### src/rtl/mips_pkg.sv
// -----------------------------------------------------------------------------
// mips_pkg
// Shared definitions for the instruction fetch slice.
//   OPC_J          : primary opcode of the J-type jump
//   fetch_state_t  : fetch controller states
//   PCSEL_*        : {PCSrc, Branch} encodings for the PC mux
//   fetch_entry_t  : one buffered fetch result {pc, instr}
//   is_j / j_target: predecode helpers for the J-type jump
// -----------------------------------------------------------------------------
package mips_pkg;

   localparam logic [5:0] OPC_J = 6'h02;

   typedef enum logic [1:0] {
      S_BOOT  = 2'd0,
      S_REQ   = 2'd1,
      S_WAIT  = 2'd2,
      S_DRAIN = 2'd3
   } fetch_state_t;

   // {PCSrc, Branch}
   localparam logic [1:0] PCSEL_INC = 2'b00;   // next pc = pc + 1
   localparam logic [1:0] PCSEL_REL = 2'b01;   // next pc = pc + 1 + pc_offset
   localparam logic [1:0] PCSEL_JMP = 2'b10;   // next pc = pc_jmp

   typedef struct packed {
      logic [31:0] pc;
      logic [31:0] instr;
   } fetch_entry_t;

   function automatic logic is_j(input logic [31:0] word);
      return word[31:26] == OPC_J;
   endfunction

   // Jump target keeps the top 6 bits of the jump's own word address.
   function automatic logic [31:0] j_target(input logic [31:0] pc_of_j,
                                            input logic [31:0] word);
      return {pc_of_j[31:26], word[25:0]};
   endfunction

endpackage

### src/rtl/fetch_queue.sv
// -----------------------------------------------------------------------------
// fetch_queue
// Synchronous FIFO of fetch_entry_t between the fetch controller and decode.
// Storage is reset, so the head outputs read zero out of reset.
// Ports:
//   clk, rst         : clock, asynchronous active-high reset
//   push_i           : write {push_pc_i, push_instr_i} (never issued when full)
//   push_pc_i        : address of the word being written
//   push_instr_i     : instruction word being written
//   pop_i            : remove head (ignored when empty)
//   flush_i          : empty the queue; wins over push and pop
//   head_pc_o        : address of head entry
//   head_instr_o     : head instruction word
//   valid_o          : queue non-empty
//   count_o          : number of stored entries (0..DEPTH)
// -----------------------------------------------------------------------------
module fetch_queue
   import mips_pkg::*;
#(
   parameter int unsigned DEPTH = 2
) (
   input  logic                     clk,
   input  logic                     rst,
   input  logic                     push_i,
   input  logic [31:0]              push_pc_i,
   input  logic [31:0]              push_instr_i,
   input  logic                     pop_i,
   input  logic                     flush_i,
   output logic [31:0]              head_pc_o,
   output logic [31:0]              head_instr_o,
   output logic                     valid_o,
   output logic [$clog2(DEPTH):0]   count_o
);

   localparam int AW = $clog2(DEPTH);
   localparam int CW = AW + 1;

   fetch_entry_t [DEPTH-1:0] mem_q;
   logic [AW-1:0]            wr_ptr_q, wr_ptr_d;
   logic [AW-1:0]            rd_ptr_q, rd_ptr_d;
   logic [CW-1:0]            count_q, count_d;
   logic                     pop_eff;
   fetch_entry_t             push_entry;

   assign pop_eff    = pop_i && (count_q != '0);
   assign push_entry = '{pc: push_pc_i, instr: push_instr_i};

   always_comb begin
      wr_ptr_d = wr_ptr_q;
      rd_ptr_d = rd_ptr_q;
      count_d  = count_q;
      if (flush_i) begin
         wr_ptr_d = '0;
         rd_ptr_d = '0;
         count_d  = '0;
      end else begin
         if (push_i)  wr_ptr_d = wr_ptr_q + AW'(1);
         if (pop_eff) rd_ptr_d = rd_ptr_q + AW'(1);
         case ({push_i, pop_eff})
            2'b10:   count_d = count_q + CW'(1);
            2'b01:   count_d = count_q - CW'(1);
            default: count_d = count_q;
         endcase
      end
   end

   always_ff @(posedge clk or posedge rst) begin
      if (rst) begin
         mem_q    <= '0;
         wr_ptr_q <= '0;
         rd_ptr_q <= '0;
         count_q  <= '0;
      end else begin
         if (push_i && !flush_i) mem_q[wr_ptr_q] <= push_entry;
         wr_ptr_q <= wr_ptr_d;
         rd_ptr_q <= rd_ptr_d;
         count_q  <= count_d;
      end
   end

   assign head_pc_o    = mem_q[rd_ptr_q].pc;
   assign head_instr_o = mem_q[rd_ptr_q].instr;
   assign valid_o      = (count_q != '0);
   assign count_o      = count_q;

endmodule

### src/rtl/instr_fetch.sv
// -----------------------------------------------------------------------------
// instr_fetch
// Fetch controller sitting after the PC register. Issues one word read at a
// time from pc, buffers returned words toward decode and steers the PC mux.
// The PC register has no enable: hold is a jump to the current pc.
//
// Ports:
//   clk, rst                  : clock, asynchronous active-high reset
//   pc                        : current PC (word address)
//   PCSrc, Branch             : PC mux select {PCSrc, Branch}
//   pc_offset                 : relative offset, next pc = pc + 1 + pc_offset
//   pc_jmp                    : absolute next pc when {PCSrc,Branch} = 10
//   imem_req/addr/gnt         : instruction memory request channel
//   imem_rvalid/rdata         : instruction memory response channel
//   instr_valid/ready         : head of queue toward decode
//   instr, instr_pc           : head instruction and its address
//   br_valid/taken/pc/offset  : branch resolution from execute
//   perf_stall_cnt            : stall cycles (FETCH_PERF_EN, else 0)
//   perf_redirect_cnt         : taken branches + J redirects (FETCH_PERF_EN,
//                               else 0)
//
// Handshakes: a memory request is accepted in a cycle where imem_req and
// imem_gnt are both high; at most one read is outstanding and its data returns
// in a later cycle with imem_rvalid. A queue entry moves to decode in a cycle
// where instr_valid and instr_ready are both high; instr/instr_pc stay stable
// while instr_valid is high and instr_ready is low.
//
// Optional build macro: FETCH_PERF_EN enables the saturating perf counters.
// -----------------------------------------------------------------------------
module instr_fetch
   import mips_pkg::*;
#(
   parameter int unsigned DEPTH    = 2,
   parameter logic [31:0] RESET_PC = 32'h0000_0000
) (
   input  logic        clk,
   input  logic        rst,
   input  logic [31:0] pc,
   output logic        PCSrc,
   output logic        Branch,
   output logic [31:0] pc_offset,
   output logic [31:0] pc_jmp,
   output logic        imem_req,
   output logic [31:0] imem_addr,
   input  logic        imem_gnt,
   input  logic        imem_rvalid,
   input  logic [31:0] imem_rdata,
   output logic        instr_valid,
   input  logic        instr_ready,
   output logic [31:0] instr,
   output logic [31:0] instr_pc,
   input  logic        br_valid,
   input  logic        br_taken,
   input  logic [31:0] br_pc,
   input  logic [31:0] br_offset,
   output logic [31:0] perf_stall_cnt,
   output logic [31:0] perf_redirect_cnt
);

   localparam int CW = $clog2(DEPTH) + 1;

   fetch_state_t  state_q, state_d;
   logic [31:0]   req_pc_q, req_pc_d;     // address of the outstanding read
   logic [1:0]    pcsel;
   logic          br_take;
   logic [31:0]   br_target;
   logic          q_push, q_pop, q_flush, q_valid, q_has_room;
   logic [CW-1:0] q_count;

   // A branch resolved while booting is ignored; the pc is not yet valid.
   assign br_take    = br_valid && br_taken && (state_q != S_BOOT);
   assign br_target  = br_pc + 32'd1 + br_offset;
   assign q_has_room = (q_count < CW'(DEPTH));
   assign q_pop      = q_valid && instr_ready;

   always_ff @(posedge clk or posedge rst) begin
      if (rst) begin
         state_q  <= S_BOOT;
         req_pc_q <= '0;
      end else begin
         state_q  <= state_d;
         req_pc_q <= req_pc_d;
      end
   end

   always_comb begin
      state_d   = state_q;
      req_pc_d  = req_pc_q;
      pcsel     = PCSEL_JMP;     // default is hold: jump to the current pc
      pc_jmp    = pc;
      pc_offset = '0;
      imem_req  = 1'b0;
      imem_addr = pc;
      q_push    = 1'b0;
      q_flush   = 1'b0;

      case (state_q)
         S_BOOT: begin
            pc_jmp  = RESET_PC;
            state_d = S_REQ;
         end
         S_REQ: begin
            imem_req = q_has_room;
            if (q_has_room && imem_gnt) begin
               pcsel    = PCSEL_INC;
               req_pc_d = pc;
               state_d  = S_WAIT;
            end
         end
         S_WAIT: begin
            if (imem_rvalid) begin
               q_push  = 1'b1;
               state_d = S_REQ;
               // Predecoded J redirects now; the J itself still goes to decode.
               if (is_j(imem_rdata)) pc_jmp = j_target(req_pc_q, imem_rdata);
            end
         end
         S_DRAIN: begin
            // Response to a read issued on the wrong path: drop it.
            if (imem_rvalid) state_d = S_REQ;
         end
         default: state_d = S_BOOT;
      endcase

      // Taken branch overrides everything above.
      if (br_take) begin
         pcsel     = PCSEL_REL;
         pc_offset = br_target - pc - 32'd1;
         pc_jmp    = pc;
         q_flush   = 1'b1;
         q_push    = 1'b0;
         if (state_q == S_REQ && q_has_room && imem_gnt) begin
            state_d = S_DRAIN;                  // read just issued is stale
         end else if (state_q == S_WAIT && !imem_rvalid) begin
            state_d = S_DRAIN;                  // stale read still in flight
         end
      end
   end

   assign PCSrc  = pcsel[1];
   assign Branch = pcsel[0];

   fetch_queue #(
      .DEPTH (DEPTH)
   ) u_queue (
      .clk          (clk),
      .rst          (rst),
      .push_i       (q_push),
      .push_pc_i    (req_pc_q),
      .push_instr_i (imem_rdata),
      .pop_i        (q_pop),
      .flush_i      (q_flush),
      .head_pc_o    (instr_pc),
      .head_instr_o (instr),
      .valid_o      (q_valid),
      .count_o      (q_count)
   );

   assign instr_valid = q_valid;

`ifdef FETCH_PERF_EN
   logic [31:0] stall_cnt_q, stall_cnt_d;
   logic [31:0] redir_cnt_q, redir_cnt_d;
   logic        stall_ev, j_redirect, redir_ev;

   assign stall_ev   = (state_q == S_REQ && !imem_req) ||
                       (state_q == S_WAIT) || (state_q == S_DRAIN);
   assign j_redirect = (state_q == S_WAIT) && imem_rvalid &&
                       is_j(imem_rdata) && !br_take;
   assign redir_ev   = br_take || j_redirect;

   assign stall_cnt_d = (stall_ev && stall_cnt_q != '1) ? stall_cnt_q + 32'd1
                                                        : stall_cnt_q;
   assign redir_cnt_d = (redir_ev && redir_cnt_q != '1) ? redir_cnt_q + 32'd1
                                                        : redir_cnt_q;

   always_ff @(posedge clk or posedge rst) begin
      if (rst) begin
         stall_cnt_q <= '0;
         redir_cnt_q <= '0;
      end else begin
         stall_cnt_q <= stall_cnt_d;
         redir_cnt_q <= redir_cnt_d;
      end
   end

   assign perf_stall_cnt    = stall_cnt_q;
   assign perf_redirect_cnt = redir_cnt_q;
`else
   assign perf_stall_cnt    = '0;
   assign perf_redirect_cnt = '0;
`endif

endmodule

### config.mk
export PLATFORM = ihp-sg13g2
export DESIGN_NAME = instr_fetch
export DESIGN_NICKNAME = d
export VERILOG_FILES = /design/src/rtl/mips_pkg.sv /design/src/rtl/fetch_queue.sv /design/src/rtl/instr_fetch.sv
export SDC_FILE = /design/constraint.sdc
export NUM_CORES = 1
export LEC_CHECK = 0
export BUFFER_PORTS_ARGS = -buffer_cell sg13g2_buf_2
export CAP_MARGIN = 5
export CORE_AREA = 18 18 225 228
export DETAILED_ROUTE_END_ITERATION = 8
export DIE_AREA = 0 0 243 246
export PLACE_DENSITY = 0.89
export SLEW_MARGIN = 20
export SYNTH_ARGS = -nofsm -noshare
export SYNTH_HDL_FRONTEND = slang
export SYNTH_SLANG_ARGS = --single-unit
### constraint.sdc
create_clock -name clk -period 3.55 [get_ports clk]
set_input_delay 0.355 -clock clk [delete_from_list [all_inputs] [get_ports clk]]
set_output_delay 0.355 -clock clk [all_outputs]
set_load 0.01 [all_outputs]
### Word level (Yosys, flattened, before mapping)

Cells that the tools add are included.

* add/sub/neg operators: 8
* order comparisons: 4
* equal/unequal tests: 6
* mux-type cells: 30
* reduce and logical (&&, ||, !) cells: 20

Operators with widths (count)
* two-way mux 64 bit: 3
* bitwise mux 128 bit: 1
* two-way mux 32 bit: 4
* demux 64 bit (select 1 bit): 1
* case mux 32 bit (2 select lines): 1
* adder 32 x 1 -> 32 bit, second input constant: 1
* adder 32 bit: 1
* subtractor 32 x 1 -> 32 bit, second input constant: 1
* subtractor 32 bit: 1
* two-way mux 2 bit: 9
* logical AND 1 bit: 10
* two-way mux 1 bit: 9
* nonzero test 2 bit: 4
* == test 2 bit, second input constant: 3
* == test 6 x 2 -> 1 bit, second input constant: 1
* case mux 2 bit (3 select lines): 1
* == test 2 x 1 -> 1 bit, second input constant: 2
* < comparator 1 x 2 -> 1 bit, second input constant: 2
* case mux 2 bit (2 select lines): 1
* nonzero test 3 bit: 1
* adder 1 bit, second input constant: 2
* adder 2 x 1 -> 2 bit, second input constant: 1
* logical NOT 1 bit: 2
* logical NOT 2 bit: 1
* 5 further kinds: 5

* register bits: 166
* bits of input ports: 135
* output and inout bits: 228

### Longest topological paths before layout

Gate-level depths: netlist of the first run.

* depth in word-level cells: 7
* mapped depth: 18

### Cells and area by module

From an unflattened synthesis of the first run, not the netlist that was laid out.

* cell total of the unflattened synthesis: 1466
* area total of the unflattened synthesis: 22703.5 um^2

By module, submodules not included
* instr_fetch: instances 1, cells each 1100, area an instance 11907.8 um^2, sequential area each 1665.6 um^2
* fetch_queue: instances 1, cells each 366, area an instance 10795.7 um^2, sequential area each 6466.5 um^2

### Least setup slack after synthesis of the first run

Ideal clock, no wire load.

* path kind: input -> output
* start: in br_pc[1]
* end: out pc_offset[30]
* data arrival time: 2.434 ns
* data required time: 3.195 ns
* path slack: 0.761 ns
* stages on the path: 17
* path buffers: 3
* path through: xnor2_1 xnor2_1 o21ai_1 a221oi_1 nand2_1 a221oi_1 buf_2 a221oi_1 buf_4 nor3_2 nor2_2 a221oi_1 buf_8 a21o_1 a21oi_1 o21ai_1 and4_1

* cells in the longest elaborated chain, start to end: 5

Ends and longest elaborated chain
* from (decl): RTL line instr_fetch.sv:54 `input logic [31:0] br_pc,`
* adder 32 x 1 -> 32 bit: RTL line instr_fetch.sv:72 `assign br_target = br_pc + 32'd1 + br_offset;`
* adder 32 bit: RTL line instr_fetch.sv:72
* subtractor 32 bit: RTL line instr_fetch.sv:128 `pc_offset = br_target - pc - 32'd1;`
* subtractor 32 x 1 -> 32 bit: RTL line instr_fetch.sv:128
* two-way mux 32 bit: RTL line instr_fetch.sv:126 `if (br_take) begin`
* to (decl): RTL line instr_fetch.sv:41 `output logic [31:0] pc_offset,`

No other way between the ends.

### Worst setup path after layout of the first run

Same ends and word-level chain as after synthesis.

==> impl_results.html, run 1 <==
<table>
<tr><th>Metric</th><th>Value</th></tr>
<tr><th colspan="2">Status</th></tr>
<tr><td>Run status</td><td>finished with violations</td></tr>
<tr><td>Violations in the final reports</td><td>max-fanout violations</td></tr>
<tr><th colspan="2">Clocking</th></tr>
<tr><td>Clock tree from TritonCTS</td><td>done</td></tr>
<tr><td># H-tree levels</td><td>5</td></tr>
<tr><td>CTS Sinks</td><td>166</td></tr>
<tr><td>Clock buffer count from CTS</td><td>49</td></tr>
<tr><td>Maximum clock insertion buffer count</td><td>3</td></tr>
<tr><td>Clock root cell</td><td>sg13g2_buf_8</td></tr>
<tr><td>Clock input transition at the sequential cells of the worst setup and hold paths</td><td>~0.02 ns</td></tr>
<tr><td>Clk Latency, worst-skew pair</td><td>between 0.3 and 0.4 ns</td></tr>
<tr><td>Number of gates given a new drive strength after cts</td><td>0</td></tr>
<tr><th colspan="2">Placed design</th></tr>
<tr><td>Post-DP HPWL</td><td>40900 µm</td></tr>
<tr><td>Place WS</td><td>0.0371 ns</td></tr>
<tr><td>Final weighted congestion of routability-driven global placement</td><td>0.612</td></tr>
<tr><td>Quantity of I/O buffers inserted on ports</td><td>298</td></tr>
<tr><th colspan="2">Power and ir drop</th></tr>
<tr><td>Fraction of power spent switching nets</td><td>between 20% and 30%</td></tr>
<tr><td>Part of the total power dissipated in the clock network</td><td>23.4%</td></tr>
<tr><td>Total power density per cell area</td><td>338 mW/mm²</td></tr>
<tr><td>Static leakage</td><td>roughly 1300 nW</td></tr>
<tr><td>Worst IR drop on VDD</td><td>between 5 and 6 mV</td></tr>
<tr><td>Combinational Power Share</td><td>approximately 30%</td></tr>
<tr><td>Sequential Power Share</td><td>46.8%</td></tr>
<tr><td>Internal power summed over all cells</td><td>around 6.3 mW</td></tr>
<tr><td>Net load switching power</td><td>2.12 mW</td></tr>
<tr><th colspan="2">Layout</th></tr>
<tr><td>Ant diodes</td><td>0</td></tr>
<tr><td>Area grow syn2layout</td><td>19.6%</td></tr>
<tr><td>Proportion of layout cells with a drive suffix above 1</td><td>21.3%</td></tr>
<tr><td>Leading cell type in the layout, fill and taps excluded</td><td>sg13g2_buf_2</td></tr>
<tr><td>Number of nets at the end of the flow</td><td>1790</td></tr>
<tr><td>Most frequent cells in the layout</td><td>sg13g2_buf_2 (301), sg13g2_mux2_1 (227), sg13g2_dfrbpq_1 (166), sg13g2_nor2_1 (107), sg13g2_buf_1 (101)</td></tr>
<tr><td>Layout Utilization</td><td>57.9%</td></tr>
<tr><td>Fill cells</td><td>~2200</td></tr>
<tr><th colspan="2">Detailed routing</th></tr>
<tr><td>Total Wirelength</td><td>roughly 50000 µm</td></tr>
<tr><td>Total via count in the routed design</td><td>10300</td></tr>
<tr><td>DRC viols</td><td>0</td></tr>
<tr><td>Routed Metal3 length</td><td>21300 µm</td></tr>
<tr><td>Metal4 routed wirelength</td><td>2270 µm</td></tr>
<tr><td>Post-route antenna net violation count</td><td>0</td></tr>
<tr><td>Length of routed wiring on Metal2</td><td>26900 µm</td></tr>
<tr><td>Avg Vias per Cell</td><td>around 6.2</td></tr>
<tr><td>Detailed router's first-iteration violation count</td><td>712</td></tr>
<tr><td>First-pass iteration count of the detailed router</td><td>5</td></tr>
<tr><td>Wire length per cell</td><td>30.4 µm</td></tr>
<tr><th colspan="2">Global route</th></tr>
<tr><td>Overall fraction of global-route tracks in use</td><td>10.8%</td></tr>
<tr><td>Largest net degree at the start of global routing</td><td>17</td></tr>
<tr><td>Overflow left after global routing</td><td>0</td></tr>
<tr><td>Global-route wire length before repair</td><td>75500 µm</td></tr>
<tr><td>Number of antenna violations at the first check in global routing</td><td>0</td></tr>
<tr><td>Vias in the first global route</td><td>10100</td></tr>
<tr><th colspan="2">Synth</th></tr>
<tr><td>Count of mapped cells out of synthesis</td><td>1327</td></tr>
<tr><td>Yosys warns</td><td>1</td></tr>
<tr><td>Flip-flop cell with the highest count after synthesis</td><td>sg13g2_dfrbpq_1</td></tr>
<tr><td>Avg Inst Size Synth</td><td>15.6 µm²</td></tr>
<tr><td>Netlist Area Pre-Place</td><td>0.0208 mm²</td></tr>
<tr><td>Sequential-to-total area share from yosys stat</td><td>between 30% and 40%</td></tr>
<tr><td>Distinct cell type count after synthesis</td><td>33</td></tr>
<tr><td>Total of flip-flops plus latches after synthesis</td><td>between 150 and 200</td></tr>
<tr><th colspan="2">Timing</th></tr>
<tr><td>Hold Fails Final Rpt</td><td>0</td></tr>
<tr><td>Hold WS</td><td>0.197 ns</td></tr>
<tr><td>Relative slew slack</td><td>76.1%</td></tr>
<tr><td>Final worst setup slack</td><td>0.200 ns</td></tr>
<tr><td>Final Max Slew Viols</td><td>0</td></tr>
<tr><td>FMAX</td><td>299 MHz</td></tr>
<tr><td>Fin crit share</td><td>94.4%</td></tr>
<tr><td>Setup-violating endpoint count in the final report</td><td>0</td></tr>
<tr><td>Max-fanout violation count</td><td>1</td></tr>
<tr><td>Worst clock skew</td><td>0.0120 ns</td></tr>
<tr><td>Worst-margin pin slew</td><td>0.599 ns</td></tr>
<tr><td>Minimum period implied by the final worst setup slack</td><td>3.35 ns</td></tr>
<tr><td>Setup repair after global routing missed its margin</td><td>yes</td></tr>
<tr><th colspan="2">Setup path</th></tr>
<tr><td>Cell type of the slowest stage on the worst timing path</td><td>sg13g2_a221oi_1</td></tr>
<tr><td>Startpoint-to-endpoint class of the critical path</td><td>in -&gt; out</td></tr>
<tr><td>Critical path startpoint category</td><td>primary input</td></tr>
<tr><td>Register-to-Register Setup Slack</td><td>1.45 ns</td></tr>
<tr><td>Critical path endpoint category</td><td>output pin</td></tr>
<tr><td>Required time reported for the critical path endpoint</td><td>3.19 ns</td></tr>
<tr><td>Largest incremental delay on the critical path</td><td>0.23 ns</td></tr>
<tr><td>Most Frequent Cell on Critical Path</td><td>sg13g2_a221oi_1</td></tr>
<tr><td>Buf/Inv on CP</td><td>6</td></tr>
<tr><td>Largest delay share family, worst path</td><td>compound AO/OA/AOI/OAI gates</td></tr>
<tr><td>Worst-path cell chain</td><td>buf_2 &gt; xnor2_1 &gt; xnor2_1 &gt; o21ai_1 &gt; a221oi_1 &gt; nand2_1 &gt; a221oi_1 &gt; buf_1 &gt; a221oi_1 &gt; buf_4 &gt; nor3_2 &gt; o21ai_1 &gt; a221oi_1 &gt; buf_2 &gt; buf_1 &gt; xnor2_1 &gt; a221oi_1 &gt; and4_1 &gt; buf_2</td></tr>
<tr><td>Arrival @ worst endpoint</td><td>3.00 ns</td></tr>
<tr><td>Largest fanout on the critical path</td><td>7</td></tr>
<tr><th colspan="2">Floorplanning</th></tr>
<tr><td>Standard cell core area</td><td>0.0429 mm²</td></tr>
<tr><td>Cell row count</td><td>55</td></tr>
<tr><td>Die boundary width</td><td>243 µm</td></tr>
<tr><td>I/O pins</td><td>363</td></tr>
<tr><td>Height of the die</td><td>between 200 and 250 µm</td></tr>
<tr><td>Tapcell count</td><td>0</td></tr>
<tr><td>Area of the die</td><td>roughly 0.060 mm²</td></tr>
<tr><td>Initial Util</td><td>48.4%</td></tr>
<tr><th colspan="2">Hold path</th></tr>
<tr><td>Kind of path behind the tightest hold check</td><td>in -&gt; reg</td></tr>
<tr><th colspan="2">Flow run</th></tr>
<tr><td>Max capacitance violation total</td><td>0</td></tr>
</table>
==> what timing repair did <==
| item | CTS | global route |
|---|---|---|
| setup buffers | 0 | 7 |
| hold buffers | 0 | 0 |
| setup endpoints to repair | 0 | 4 |
==> worst register-to-register path: cells and delay by family, from the launching register on <==
family	cells	stage delay, ns
and+or+nand+nor	4	0.95
DFF	1	0.21
muxes	1	0.23
buffers and inverters	2	0.58
==> power by group through the flow <==
stage / sequential, mW / clock [mW] / combinational (mW)
finish: 3.93 / 1.96 / 2.51
detailed placement: 3.94 / 0 / 2.47
floorplan: 3.84 / 0 / 1.65
CTS: 3.93 / 1.97 / 2.50
global route: 3.99 / 2.06 / 2.71
global placement: 3.90 / 0 / 2.42
==> path summary, 6_finish.rpt <==
check | from | endpoint | cells after the start
max | br_pc[1] | pc_offset[30] | 19
min | imem_rdata[13] | u_queue.mem_q[77] | 2
max reg2reg | state_q[1] | u_queue.mem_q[54] | 7
min reg2reg | u_queue.mem_q[91] | u_queue.mem_q[91] | 2
max in group asynchronous | rst | u_queue.mem_q[36] | 6
min in group asynchronous | rst | state_q[0] | 3
==> area by class of cell <==
class                      count  area (µm²)  share of cell area (%)
tie                           64         464                    1.87
clock buffer                  49        1500                    6.06
clock inverter                 6        32.7                   0.132
multi-input combinational    896       10800                    43.5
inverter                      75         408                    1.64
sequential                   166        8130                    32.7
timing repair buffer         403        3480                    14.0
==> state kept, by name, summed over array words and instances, names as in the netlist <==
signal	flops
u_queue.mem_q	128
req_pc_q	32
state_q	2
u_queue.count_o	2
u_queue.rd_ptr_q	1
u_queue.wr_ptr_q	1
==> layer usage <==
metal	vias up	track usage, %	part of all wire, %
Metal1	5139	-	-
Metal2	4785	27.4	53
Metal3	349	16.3	42
Metal4	2	0.523	4.5
Metal5	-	0	0.0020
==> metrics by stage <==
step / area (µm²) / power [mW] / std cells / setup TNS [ns]
finish: 24800 / 8.40 / 1659 / 0
global route: 24800 / 8.76 / 1659 / -0.0614
CTS: 24800 / 8.41 / 1652 / 0
detailed placement: 23200 / 6.42 / 1597 / 0
global placement: 23200 / 6.32 / 1597 / 0
floorplan: 21200 / 5.49 / 1390 / 0
==> cell families (layout without fill, tap and decap cells) <==
group | after synthesis | in the layout | share of synthesized area (%)
xor gates and xnor gates | 118 | 118 | 8.25
muxes | 227 | 227 | 19.8
other | 1 | 64 | 0.0350
and+or+nand+nor | 317 | 317 | 12.5
AOI/OAI and AO/OA | 234 | 234 | 11.5
buffers and inverters | 264 | 533 | 8.71
DFF | 166 | 166 | 39.2
==> synthesized netlist by cell type, drive strengths merged, types with 14 or more instances <==
| cell | instances | area share (%) |
|---|---|---|
| a21o | 20 | 1.2 |
| nand3 | 20 | 0.87 |
| xor2 | 27 | 1.9 |
| dfrbpq | 166 | 39 |
| a21oi | 55 | 2.4 |
| nand2b | 18 | 0.79 |
| o21ai | 93 | 4.1 |
| mux2 | 227 | 20 |
| a221oi | 19 | 1.3 |
| inv | 75 | 2.0 |
| nor3 | 16 | 0.73 |
| a22oi | 47 | 2.5 |
| nor2 | 108 | 3.8 |
| buf | 189 | 6.7 |
| nor2b | 16 | 0.70 |
| or2 | 14 | 0.61 |
| and2 | 26 | 1.1 |
| nand2 | 83 | 2.9 |
| xnor2 | 91 | 6.4 |
(Power assumes the default switching activity.)
==> run 2: changes to the inputs <==
CORE_AREA = 18 18 214 217   (was 18 18 225 228)
DIE_AREA = 0 0 232 235   (was 0 0 243 246)
PLACE_DENSITY = 0.87   (was 0.89)
RECOVER_POWER = 100   (was unset)
clock period = 4.3 ns   (was 3.55 ns; I/O delays follow)
==> run 2 against run 1 <==
The flow still finishes with violations (max-fanout violations). Cell count shrank 0.90%. Sequential power shrank 18%. Clock skew shrank 0.0062 ns. Final area shrank 1.7%. Count of clock-buffer cells in the layout is the same. Critical path depth shrank 2. Global-route usage grew 0.68 points. Critical path type unchanged.
==> impl_results.html, run 2 (synthesis results as in run 1) <==
<table>
<tr><th>Metric</th><th>Value</th></tr>
<tr><th colspan="2">Status</th></tr>
<tr><td>Run status</td><td>finished with violations</td></tr>
<tr><td>Violations in the final reports</td><td>max-fanout violations</td></tr>
<tr><th colspan="2">Clocking</th></tr>
<tr><td>CTS hold repair buffers</td><td>0 (unchanged)</td></tr>
<tr><td>Clock buffer count from CTS</td><td>49 (unchanged)</td></tr>
<tr><td>Clk Latency, worst-skew pair</td><td>0.37 ns (about the same)</td></tr>
<tr><td># H-tree levels</td><td>5 (unchanged)</td></tr>
<tr><td>Number of gates given a new drive strength after cts</td><td>0 (unchanged)</td></tr>
<tr><td>Clock input transition at the sequential cells of the worst setup and hold paths</td><td>0.03 ns (about the same)</td></tr>
<tr><td>Clock tree from TritonCTS</td><td>done</td></tr>
<tr><td>Clock root cell</td><td>sg13g2_buf_8</td></tr>
<tr><td>Maximum clock insertion buffer count</td><td>3 (unchanged)</td></tr>
<tr><td>CTS Sinks</td><td>166 (unchanged)</td></tr>
<tr><td>Number of buffers inserted to repair setup after CTS</td><td>0 (unchanged)</td></tr>
<tr><th colspan="2">Global route</th></tr>
<tr><td>Largest net degree at the start of global routing</td><td>17 (unchanged)</td></tr>
<tr><td>Global-route wire length before repair</td><td>73400 µm (-2.8%)</td></tr>
<tr><td>Vias in the first global route</td><td>10200 (+0.54%)</td></tr>
<tr><td>Overall fraction of global-route tracks in use</td><td>11.5% (+0.68 points)</td></tr>
<tr><td>Number of antenna violations at the first check in global routing</td><td>0 (unchanged)</td></tr>
<tr><td>Overflow left after global routing</td><td>0 (unchanged)</td></tr>
<tr><th colspan="2">Layout</th></tr>
<tr><td>Fill cells</td><td>1937 (-13%)</td></tr>
<tr><td>Number of nets at the end of the flow</td><td>1775 (-0.84%)</td></tr>
<tr><td>Summed area of non-filler cells in the final layout</td><td>0.0244 mm² (-1.7%)</td></tr>
<tr><td>Most flops, register</td><td>u_queue.mem_q</td></tr>
<tr><td>Area grow syn2layout</td><td>17.6%</td></tr>
<tr><td>Footprint of the flip-flops and latches</td><td>0.00813 mm² (unchanged)</td></tr>
<tr><td>Ant diodes</td><td>0 (unchanged)</td></tr>
<tr><td>Proportion of layout cells with a drive suffix above 1</td><td>11.3% (-10 points)</td></tr>
<tr><td>Most frequent cells in the layout</td><td>sg13g2_buf_1 (252), sg13g2_mux2_1 (227), sg13g2_dfrbpq_1 (166), sg13g2_buf_2 (136), sg13g2_nor2_1 (108)</td></tr>
<tr><td>Final instance count without filler cells</td><td>1644 (-0.90%)</td></tr>
<tr><td>Leading cell type in the layout, fill and taps excluded</td><td>sg13g2_buf_1</td></tr>
<tr><td>Layout Utilization</td><td>63.6% (+5.7 points)</td></tr>
<tr><td>Multi-input combinational cell area</td><td>0.0108 mm² (-0.10%)</td></tr>
<tr><td>Biggest regs</td><td>u_queue.mem_q x128, req_pc_q x32</td></tr>
<tr><td>Max reg flops</td><td>128 (unchanged)</td></tr>
<tr><th colspan="2">Detailed routing</th></tr>
<tr><td>Total via count in the routed design</td><td>10200 (-0.57%)</td></tr>
<tr><td>Wire length per cell</td><td>29.6 µm (-2.8%)</td></tr>
<tr><td>Post-route antenna net violation count</td><td>0 (unchanged)</td></tr>
<tr><td>DRC viols</td><td>0 (unchanged)</td></tr>
<tr><td>Total Wirelength</td><td>48600 µm (-3.7%)</td></tr>
<tr><td>Avg Vias per Cell</td><td>6.21 (+0.33%)</td></tr>
<tr><td>Detailed router's first-iteration violation count</td><td>737 (+3.5%)</td></tr>
<tr><td>First-pass iteration count of the detailed router</td><td>5 (unchanged)</td></tr>
<tr><th colspan="2">Setup path</th></tr>
<tr><td>Critical path endpoint category</td><td>output pin</td></tr>
<tr><td>Required time reported for the critical path endpoint</td><td>3.87 ns (+0.68 ns)</td></tr>
<tr><td>Startpoint-to-endpoint class of the critical path</td><td>in -&gt; out</td></tr>
<tr><td>Largest fanout on the critical path</td><td>8 (+1)</td></tr>
<tr><td>Arrival @ worst endpoint</td><td>3.42 ns (+0.42 ns)</td></tr>
<tr><td>Critical path startpoint category</td><td>primary input</td></tr>
<tr><th colspan="2">Timing</th></tr>
<tr><td>Max-fanout violation count</td><td>1 (unchanged)</td></tr>
<tr><td>Worst-margin pin slew</td><td>0.550 ns (-0.0496 ns)</td></tr>
<tr><td>Fin crit share</td><td>roughly nine tenths</td></tr>
<tr><td>Worst clock skew</td><td>0.00574 ns (-0.00624 ns)</td></tr>
<tr><td>Minimum period implied by the final worst setup slack</td><td>3.85 ns</td></tr>
<tr><td>Hold Fails Final Rpt</td><td>0 (unchanged)</td></tr>
<tr><td>Setup-violating endpoint count in the final report</td><td>0 (unchanged)</td></tr>
<tr><td>Final Max Slew Viols</td><td>0 (unchanged)</td></tr>
<tr><td>FMAX</td><td>260 MHz</td></tr>
<tr><td>Setup repair after global routing missed its margin</td><td>no</td></tr>
<tr><td>Relative slew slack</td><td>78.1% (+2.0 points)</td></tr>
<tr><td>Sum Neg Setup Slack</td><td>0 ns (unchanged)</td></tr>
<tr><th colspan="2">Floorplanning</th></tr>
<tr><td>Area of the die</td><td>0.0545 mm² (-8.8%)</td></tr>
<tr><td>Initial Util</td><td>54.1% (+5.7 points)</td></tr>
<tr><td>I/O pins</td><td>363 (unchanged)</td></tr>
<tr><td>Cell row count</td><td>52 (-5.5%)</td></tr>
<tr><td>Height of the die</td><td>235 µm (-4.5%)</td></tr>
<tr><td>Standard cell core area</td><td>0.0384 mm² (-11%)</td></tr>
<tr><td>Die boundary width</td><td>232 µm (-4.5%)</td></tr>
<tr><td>Tapcell count</td><td>0 (unchanged)</td></tr>
<tr><th colspan="2">Placed design</th></tr>
<tr><td>Area after DPL</td><td>0.0232 mm² (-0.30%)</td></tr>
<tr><td>Final weighted congestion of routability-driven global placement</td><td>0.617 (+0.80%)</td></tr>
<tr><td>Number of cells after detailed placement</td><td>1589 (-0.50%)</td></tr>
<tr><td>Quantity of I/O buffers inserted on ports</td><td>298 (unchanged)</td></tr>
<tr><td>Post-DP HPWL</td><td>39400 µm (-3.7%)</td></tr>
<tr><th colspan="2">Power and ir drop</th></tr>
<tr><td>Design Power</td><td>6.79 mW (-19%)</td></tr>
<tr><td>Total power density per cell area</td><td>278 mW/mm² (-18%)</td></tr>
<tr><td>Net load switching power</td><td>1.71 mW (-19%)</td></tr>
<tr><td>Sequential Power Share</td><td>47.7% (+0.9 points)</td></tr>
<tr><td>Static leakage</td><td>1040 nW (-21%)</td></tr>
<tr><td>Part of the total power dissipated in the clock network</td><td>23.7% (+0.3 points)</td></tr>
<tr><td>Worst IR drop on VDD</td><td>4.45 mV (-25%)</td></tr>
<tr><td>Fraction of power spent switching nets</td><td>25.2% (+0.032 points)</td></tr>
<tr><td>Internal power summed over all cells</td><td>5.08 mW (-19%)</td></tr>
<tr><td>Combinational Power Share</td><td>28.6% (-1.2 points)</td></tr>
<tr><th colspan="2">Hold path</th></tr>
<tr><td>Kind of path behind the tightest hold check</td><td>in -&gt; reg</td></tr>
<tr><th colspan="2">Flow run</th></tr>
<tr><td>Max capacitance violation total</td><td>0 (unchanged)</td></tr>
</table>
==> run 2: cell types whose count changed in the layout (fill, tap and decap cells not counted) <==
cell,before,now
sg13g2_buf_4,1,0
sg13g2_nor3_2,1,0
sg13g2_nor3_1,15,16
sg13g2_nor2_1,107,108
sg13g2_buf_1,101,252
sg13g2_nor2_2,1,0
sg13g2_buf_2,301,136
==> run 2: power by group through the flow <==
stage	clock, mW	combinational, mW	sequential, mW
detailed placement	0	2.04	3.25
global placement	0	1.99	3.21
floorplan	0	1.36	3.17
global route	1.68	2.11	3.29
CTS	1.62	2.06	3.24
finish	1.61	1.94	3.24
==> run 2: final timing paths <==
kind | from | endpoint | slack [ns] | cells past startpoint
worst max-delay path | br_pc[1] | pc_offset[30] | 0.45 | 17
worst min-delay path | imem_rdata[27] | u_queue.mem_q[91] | 0.26 | 3
worst max register to register | state_q[1] | u_queue.mem_q[45] | 2.08 | 8
worst min register to register | u_queue.mem_q[91] | u_queue.mem_q[91] | 0.30 | 2
max in group asynchronous | rst | u_queue.mem_q[35] | 2.89 | 6
min in group asynchronous | rst | u_queue.mem_q[27] | 0.43 | 2
==> run 2: metal layers <==
metal	wire [µm]	vias to the layer above	GRT usage [%]
Metal1	-	5105	-
Metal2	25800	4758	29.6
Metal3	20700	353	17.2
Metal4	2130	0	0.502
Metal5	0	-	0
==> run 2: final cells by class <==
class / instances / share of cell area, %
tie: 64 / 1.90
multi-input combinational: 896 / 44.3
sequential: 166 / 33.3
clock inverter: 6 / 0.134
timing repair buffer: 388 / 12.5
clock buffer: 49 / 6.16
inverter: 75 / 1.67
==> run 2: critical path, stage by stage <==
cell	delay [ns]
sg13g2_buf_2	0.07
sg13g2_xnor2_1	0.10
sg13g2_xnor2_1	0.22
sg13g2_o21ai_1	0.15
sg13g2_a221oi_1	0.26
sg13g2_nand2_1	0.11
sg13g2_a221oi_1	0.24
sg13g2_a221oi_1	0.25
sg13g2_nor3_1	0.20
sg13g2_nor2_1	0.17
sg13g2_a221oi_1	0.34
sg13g2_buf_1	0.23
sg13g2_nor2_1	0.12
sg13g2_o21ai_1	0.13
sg13g2_a21o_1	0.13
sg13g2_and4_1	0.15
sg13g2_buf_1	0.11
==> run 2: per-stage QoR <==
stage          hold slack (ns)  setup slack (ns)
3_5_place_dp             0.281             0.592
4_1_cts                  0.239             0.577
2_1_floorplan            0.263             0.839
5_1_grt                  0.244             0.172
3_3_place_gp             0.275             0.762
6_report                 0.258             0.451
==> run 3: changes to the inputs <==
--- a/config.mk
+++ b/config.mk
@@ -12,2 +12,3 @@
 export DIE_AREA = 0 0 232 235
+export GPL_ROUTABILITY_DRIVEN = 0
 export PLACE_DENSITY = 0.87
==> constraint.sdc (replaced) <==
create_clock -name clk -period 4.3 [get_ports clk]
set_input_delay 0.645 -clock clk [delete_from_list [all_inputs] [get_ports clk]]
set_output_delay 0.645 -clock clk [all_outputs]
set_load 0.01 [all_outputs]
==> run 3 against run 2 <==
The run still ends with max-fanout violations unresolved. Global-route usage up 0.34 points. Routed wire length increased by 1.8%. Sequential power barely moved. Combinational power barely moved. Non-clock buffer count up 5. Via count is 0.34% lower. Sequential cell count unchanged. Die area unchanged. Clock skew is essentially flat. Sequential share of layout area decreased by 0.064 points.
==> impl_results.html, run 3 (synthesis results as in run 1) <==
<table>
<tr><th>Metric</th><th>Value</th></tr>
<tr><th colspan="2">Status</th></tr>
<tr><td>Run status</td><td>finished with violations</td></tr>
<tr><td>Violations in the final reports</td><td>max-fanout violations</td></tr>
<tr><th colspan="2">Detailed routing</th></tr>
<tr><td>Wire length per cell</td><td>30.0 µm (+1.5%)</td></tr>
<tr><td>Routed Metal3 length</td><td>21100 µm (+2.3%)</td></tr>
<tr><td>Avg Vias per Cell</td><td>6.17 (-0.64%)</td></tr>
<tr><td>Total Wirelength</td><td>49400 µm (+1.8%)</td></tr>
<tr><td>Total via count in the routed design</td><td>10200 (-0.34%)</td></tr>
<tr><td>Length of routed wiring on Metal2</td><td>26200 µm (+1.8%)</td></tr>
<tr><td>DRC viols</td><td>0 (unchanged)</td></tr>
<tr><td>Post-route antenna net violation count</td><td>0 (unchanged)</td></tr>
<tr><td>First-pass iteration count of the detailed router</td><td>5 (unchanged)</td></tr>
<tr><td>Metal4 routed wirelength</td><td>2060 µm (-3.1%)</td></tr>
<tr><td>Detailed router's first-iteration violation count</td><td>822 (+12%)</td></tr>
<tr><th colspan="2">Floorplanning</th></tr>
<tr><td>Die boundary width</td><td>232 µm (unchanged)</td></tr>
<tr><td>Area of the die</td><td>0.0545 mm² (unchanged)</td></tr>
<tr><td>Tapcell count</td><td>0 (unchanged)</td></tr>
<tr><td>Initial Util</td><td>54.1% (unchanged)</td></tr>
<tr><td>I/O pins</td><td>363 (unchanged)</td></tr>
<tr><td>Cell row count</td><td>52 (unchanged)</td></tr>
<tr><td>Standard cell core area</td><td>0.0384 mm² (unchanged)</td></tr>
<tr><td>Height of the die</td><td>235 µm (unchanged)</td></tr>
<tr><th colspan="2">Timing</th></tr>
<tr><td>Setup-violating endpoint count in the final report</td><td>0 (unchanged)</td></tr>
<tr><td>Minimum period implied by the final worst setup slack</td><td>3.94 ns (+0.0933 ns)</td></tr>
<tr><td>Setup repair after global routing missed its margin</td><td>no</td></tr>
<tr><td>Relative slew slack</td><td>76.3% (-1.8 points)</td></tr>
<tr><td>Worst-margin pin slew</td><td>0.594 ns (+0.0442 ns)</td></tr>
<tr><td>Sum Neg Setup Slack</td><td>0 ns (unchanged)</td></tr>
<tr><td>Final Max Slew Viols</td><td>0 (unchanged)</td></tr>
<tr><td>Fin crit share</td><td>91.7% (+2.2 points)</td></tr>
<tr><td>FMAX</td><td>254 MHz (-2.4%)</td></tr>
<tr><td>Final worst setup slack</td><td>0.358 ns (-0.0933 ns)</td></tr>
<tr><td>Worst clock skew</td><td>0.00536 ns (-0.000380 ns)</td></tr>
<tr><td>Max-fanout violation count</td><td>1 (unchanged)</td></tr>
<tr><td>Hold Fails Final Rpt</td><td>0 (unchanged)</td></tr>
<tr><th colspan="2">Power and ir drop</th></tr>
<tr><td>Static leakage</td><td>1030 nW (-0.46%)</td></tr>
<tr><td>Worst IR drop on VDD</td><td>4.77 mV (+7.0%)</td></tr>
<tr><td>Total power density per cell area</td><td>279 mW/mm² (+0.28%)</td></tr>
<tr><th colspan="2">Clocking</th></tr>
<tr><td>Clock buffer count from CTS</td><td>49 (unchanged)</td></tr>
<tr><td>Clock input transition at the sequential cells of the worst setup and hold paths</td><td>0.02 ns (about the same)</td></tr>
<tr><td>Clock tree from TritonCTS</td><td>done</td></tr>
<tr><td>Clk Latency, worst-skew pair</td><td>0.36 ns (about the same)</td></tr>
<tr><td>CTS hold repair buffers</td><td>0 (unchanged)</td></tr>
<tr><td>Clock root cell</td><td>sg13g2_buf_8</td></tr>
<tr><td>Maximum clock insertion buffer count</td><td>3 (unchanged)</td></tr>
<tr><td>CTS Sinks</td><td>166 (unchanged)</td></tr>
<tr><td># H-tree levels</td><td>5 (unchanged)</td></tr>
<tr><th colspan="2">Setup path</th></tr>
<tr><td>Critical path endpoint category</td><td>output pin</td></tr>
<tr><td>Required time reported for the critical path endpoint</td><td>3.65 ns (-0.22 ns)</td></tr>
<tr><td>Largest incremental delay on the critical path</td><td>0.40 ns (+0.06 ns)</td></tr>
<tr><td>Register-to-Register Setup Slack</td><td>2.06 ns (-0.02 ns)</td></tr>
<tr><td>Worst-path cell chain</td><td>buf_1 &gt; o21ai_1 &gt; or2_1 &gt; o21ai_1 &gt; a221oi_1 &gt; a221oi_1 &gt; a221oi_1 &gt; buf_1 &gt; o21ai_1 &gt; nor3_1 &gt; a21o_1 &gt; nand4_1 &gt; nor2_1 &gt; xnor2_1 &gt; nor2_1 &gt; buf_1</td></tr>
<tr><td>Startpoint-to-endpoint class of the critical path</td><td>in -&gt; out</td></tr>
<tr><td>Critical path startpoint category</td><td>primary input</td></tr>
<tr><td>Largest fanout on the critical path</td><td>5 (-3)</td></tr>
<tr><td>Arrival @ worst endpoint</td><td>3.30 ns (-0.12 ns)</td></tr>
<tr><td>Cell type of the slowest stage on the worst timing path</td><td>sg13g2_a221oi_1</td></tr>
<tr><th colspan="2">Layout</th></tr>
<tr><td>Most flops, register</td><td>u_queue.mem_q</td></tr>
<tr><td>Max reg flops</td><td>128 (unchanged)</td></tr>
<tr><td>Most frequent cells in the layout</td><td>sg13g2_buf_1 (257), sg13g2_mux2_1 (227), sg13g2_dfrbpq_1 (166), sg13g2_buf_2 (136), sg13g2_nor2_1 (107)</td></tr>
<tr><td>Area grow syn2layout</td><td>17.8%</td></tr>
<tr><td>Biggest regs</td><td>u_queue.mem_q x128, req_pc_q x32</td></tr>
<tr><td>Ant diodes</td><td>0 (unchanged)</td></tr>
<tr><td>Summed area of non-filler cells in the final layout</td><td>0.0245 mm² (+0.19%)</td></tr>
<tr><td>Number of nets at the end of the flow</td><td>1780 (+0.28%)</td></tr>
<tr><td>Leading cell type in the layout, fill and taps excluded</td><td>sg13g2_buf_1</td></tr>
<tr><td>Proportion of layout cells with a drive suffix above 1</td><td>11.4% (+0.087 points)</td></tr>
<tr><th colspan="2">Placed design</th></tr>
<tr><td>Area after DPL</td><td>0.0232 mm² (+0.10%)</td></tr>
<tr><td>Quantity of I/O buffers inserted on ports</td><td>298 (unchanged)</td></tr>
<tr><td>Post-DP HPWL</td><td>39600 µm (+0.70%)</td></tr>
<tr><td>Place WS</td><td>0.181 ns (-0.411 ns)</td></tr>
<tr><th colspan="2">Global route</th></tr>
<tr><td>Number of antenna violations at the first check in global routing</td><td>0 (unchanged)</td></tr>
<tr><td>Global-route wire length before repair</td><td>75700 µm (+3.1%)</td></tr>
<tr><td>Largest net degree at the start of global routing</td><td>17 (unchanged)</td></tr>
<tr><td>Overflow left after global routing</td><td>0 (unchanged)</td></tr>
<tr><td>Vias in the first global route</td><td>10400 (+1.7%)</td></tr>
<tr><td>Overall fraction of global-route tracks in use</td><td>11.8% (+0.34 points)</td></tr>
<tr><th colspan="2">Hold path</th></tr>
<tr><td>Kind of path behind the tightest hold check</td><td>reg -&gt; reg</td></tr>
<tr><th colspan="2">Flow run</th></tr>
<tr><td>Max capacitance violation total</td><td>0 (unchanged)</td></tr>
</table>
==> run 3: changes by cell type in the layout (fill, tap and decap cells not counted) <==
cell	delta
sg13g2_buf_1	+5
sg13g2_nor3_2	+1
sg13g2_nor2_1	-1
sg13g2_nor2_2	+1
sg13g2_nor3_1	-1
==> run 3: power breakdown <==
group,switching (mW),internal (mW),total (mW)
clock network,0.518,1.11,1.63
registers,0.254,2.98,3.24
logic,0.972,0.991,1.96
==> run 3: layout make-up <==
class	instances	area [µm²]
multi-input cells	896	10800
fillers	1935	13900
flip-flops and latches	166	8130
inverters	75	408
tie cells	64	464
clock buffers	49	1500
repair buffers	393	3100
clock inverters	6	32.7
==> run 3: layer usage <==
layer | up-vias | track usage, % | share of wire [%]
Metal2 | 4719 | 30.6 | 53
Metal4 | 0 | 0.453 | 4.2
Metal5 | - | 0 | 0
Metal1 | 5113 | - | -
Metal3 | 349 | 17.7 | 43
==> run 3: critical path, delay by kind of cell <==
| kind | cells | cell delay [ns] |
|---|---|---|
| buffers and inverters | 3 | 0.54 |
| AND/OR/NAND/NOR | 5 | 0.70 |
| XOR/XNOR | 1 | 0.10 |
| AO/OA/AOI/OAI | 7 | 1.32 |
==> run 3: final timing paths <==
check / start / endpoint / cells past startpoint
max: pc[7] / pc_offset[24] / 16
min: u_queue.mem_q[31] / u_queue.mem_q[31] / 1
max reg2reg: state_q[1] / u_queue.mem_q[40] / 7
min reg2reg: u_queue.mem_q[31] / u_queue.mem_q[31] / 1
max in group asynchronous: rst / u_queue.mem_q[21] / 7
min in group asynchronous: rst / u_queue.mem_q[10] / 2
==> run 3: what timing repair did <==
item | in CTS | in global routing
setup endpoints to repair | 0 | 2
gates resized for setup | 0 | 0
setup buffers | 0 | 2
==> run 3: metrics by stage <==
stage / hold WS (ns) / util (%) / std cells / power, mW
after floorplan: 0.263 / - / 1390 / 4.53
after global placement: 0.274 / 60.4 / 1592 / 5.21
after detailed placement: 0.290 / 60.4 / 1592 / 5.29
after CTS: 0.318 / 64.4 / 1647 / 6.94
after global routing: 0.324 / 63.7 / 1649 / 7.12
final: 0.314 / 63.7 / 1649 / 6.83
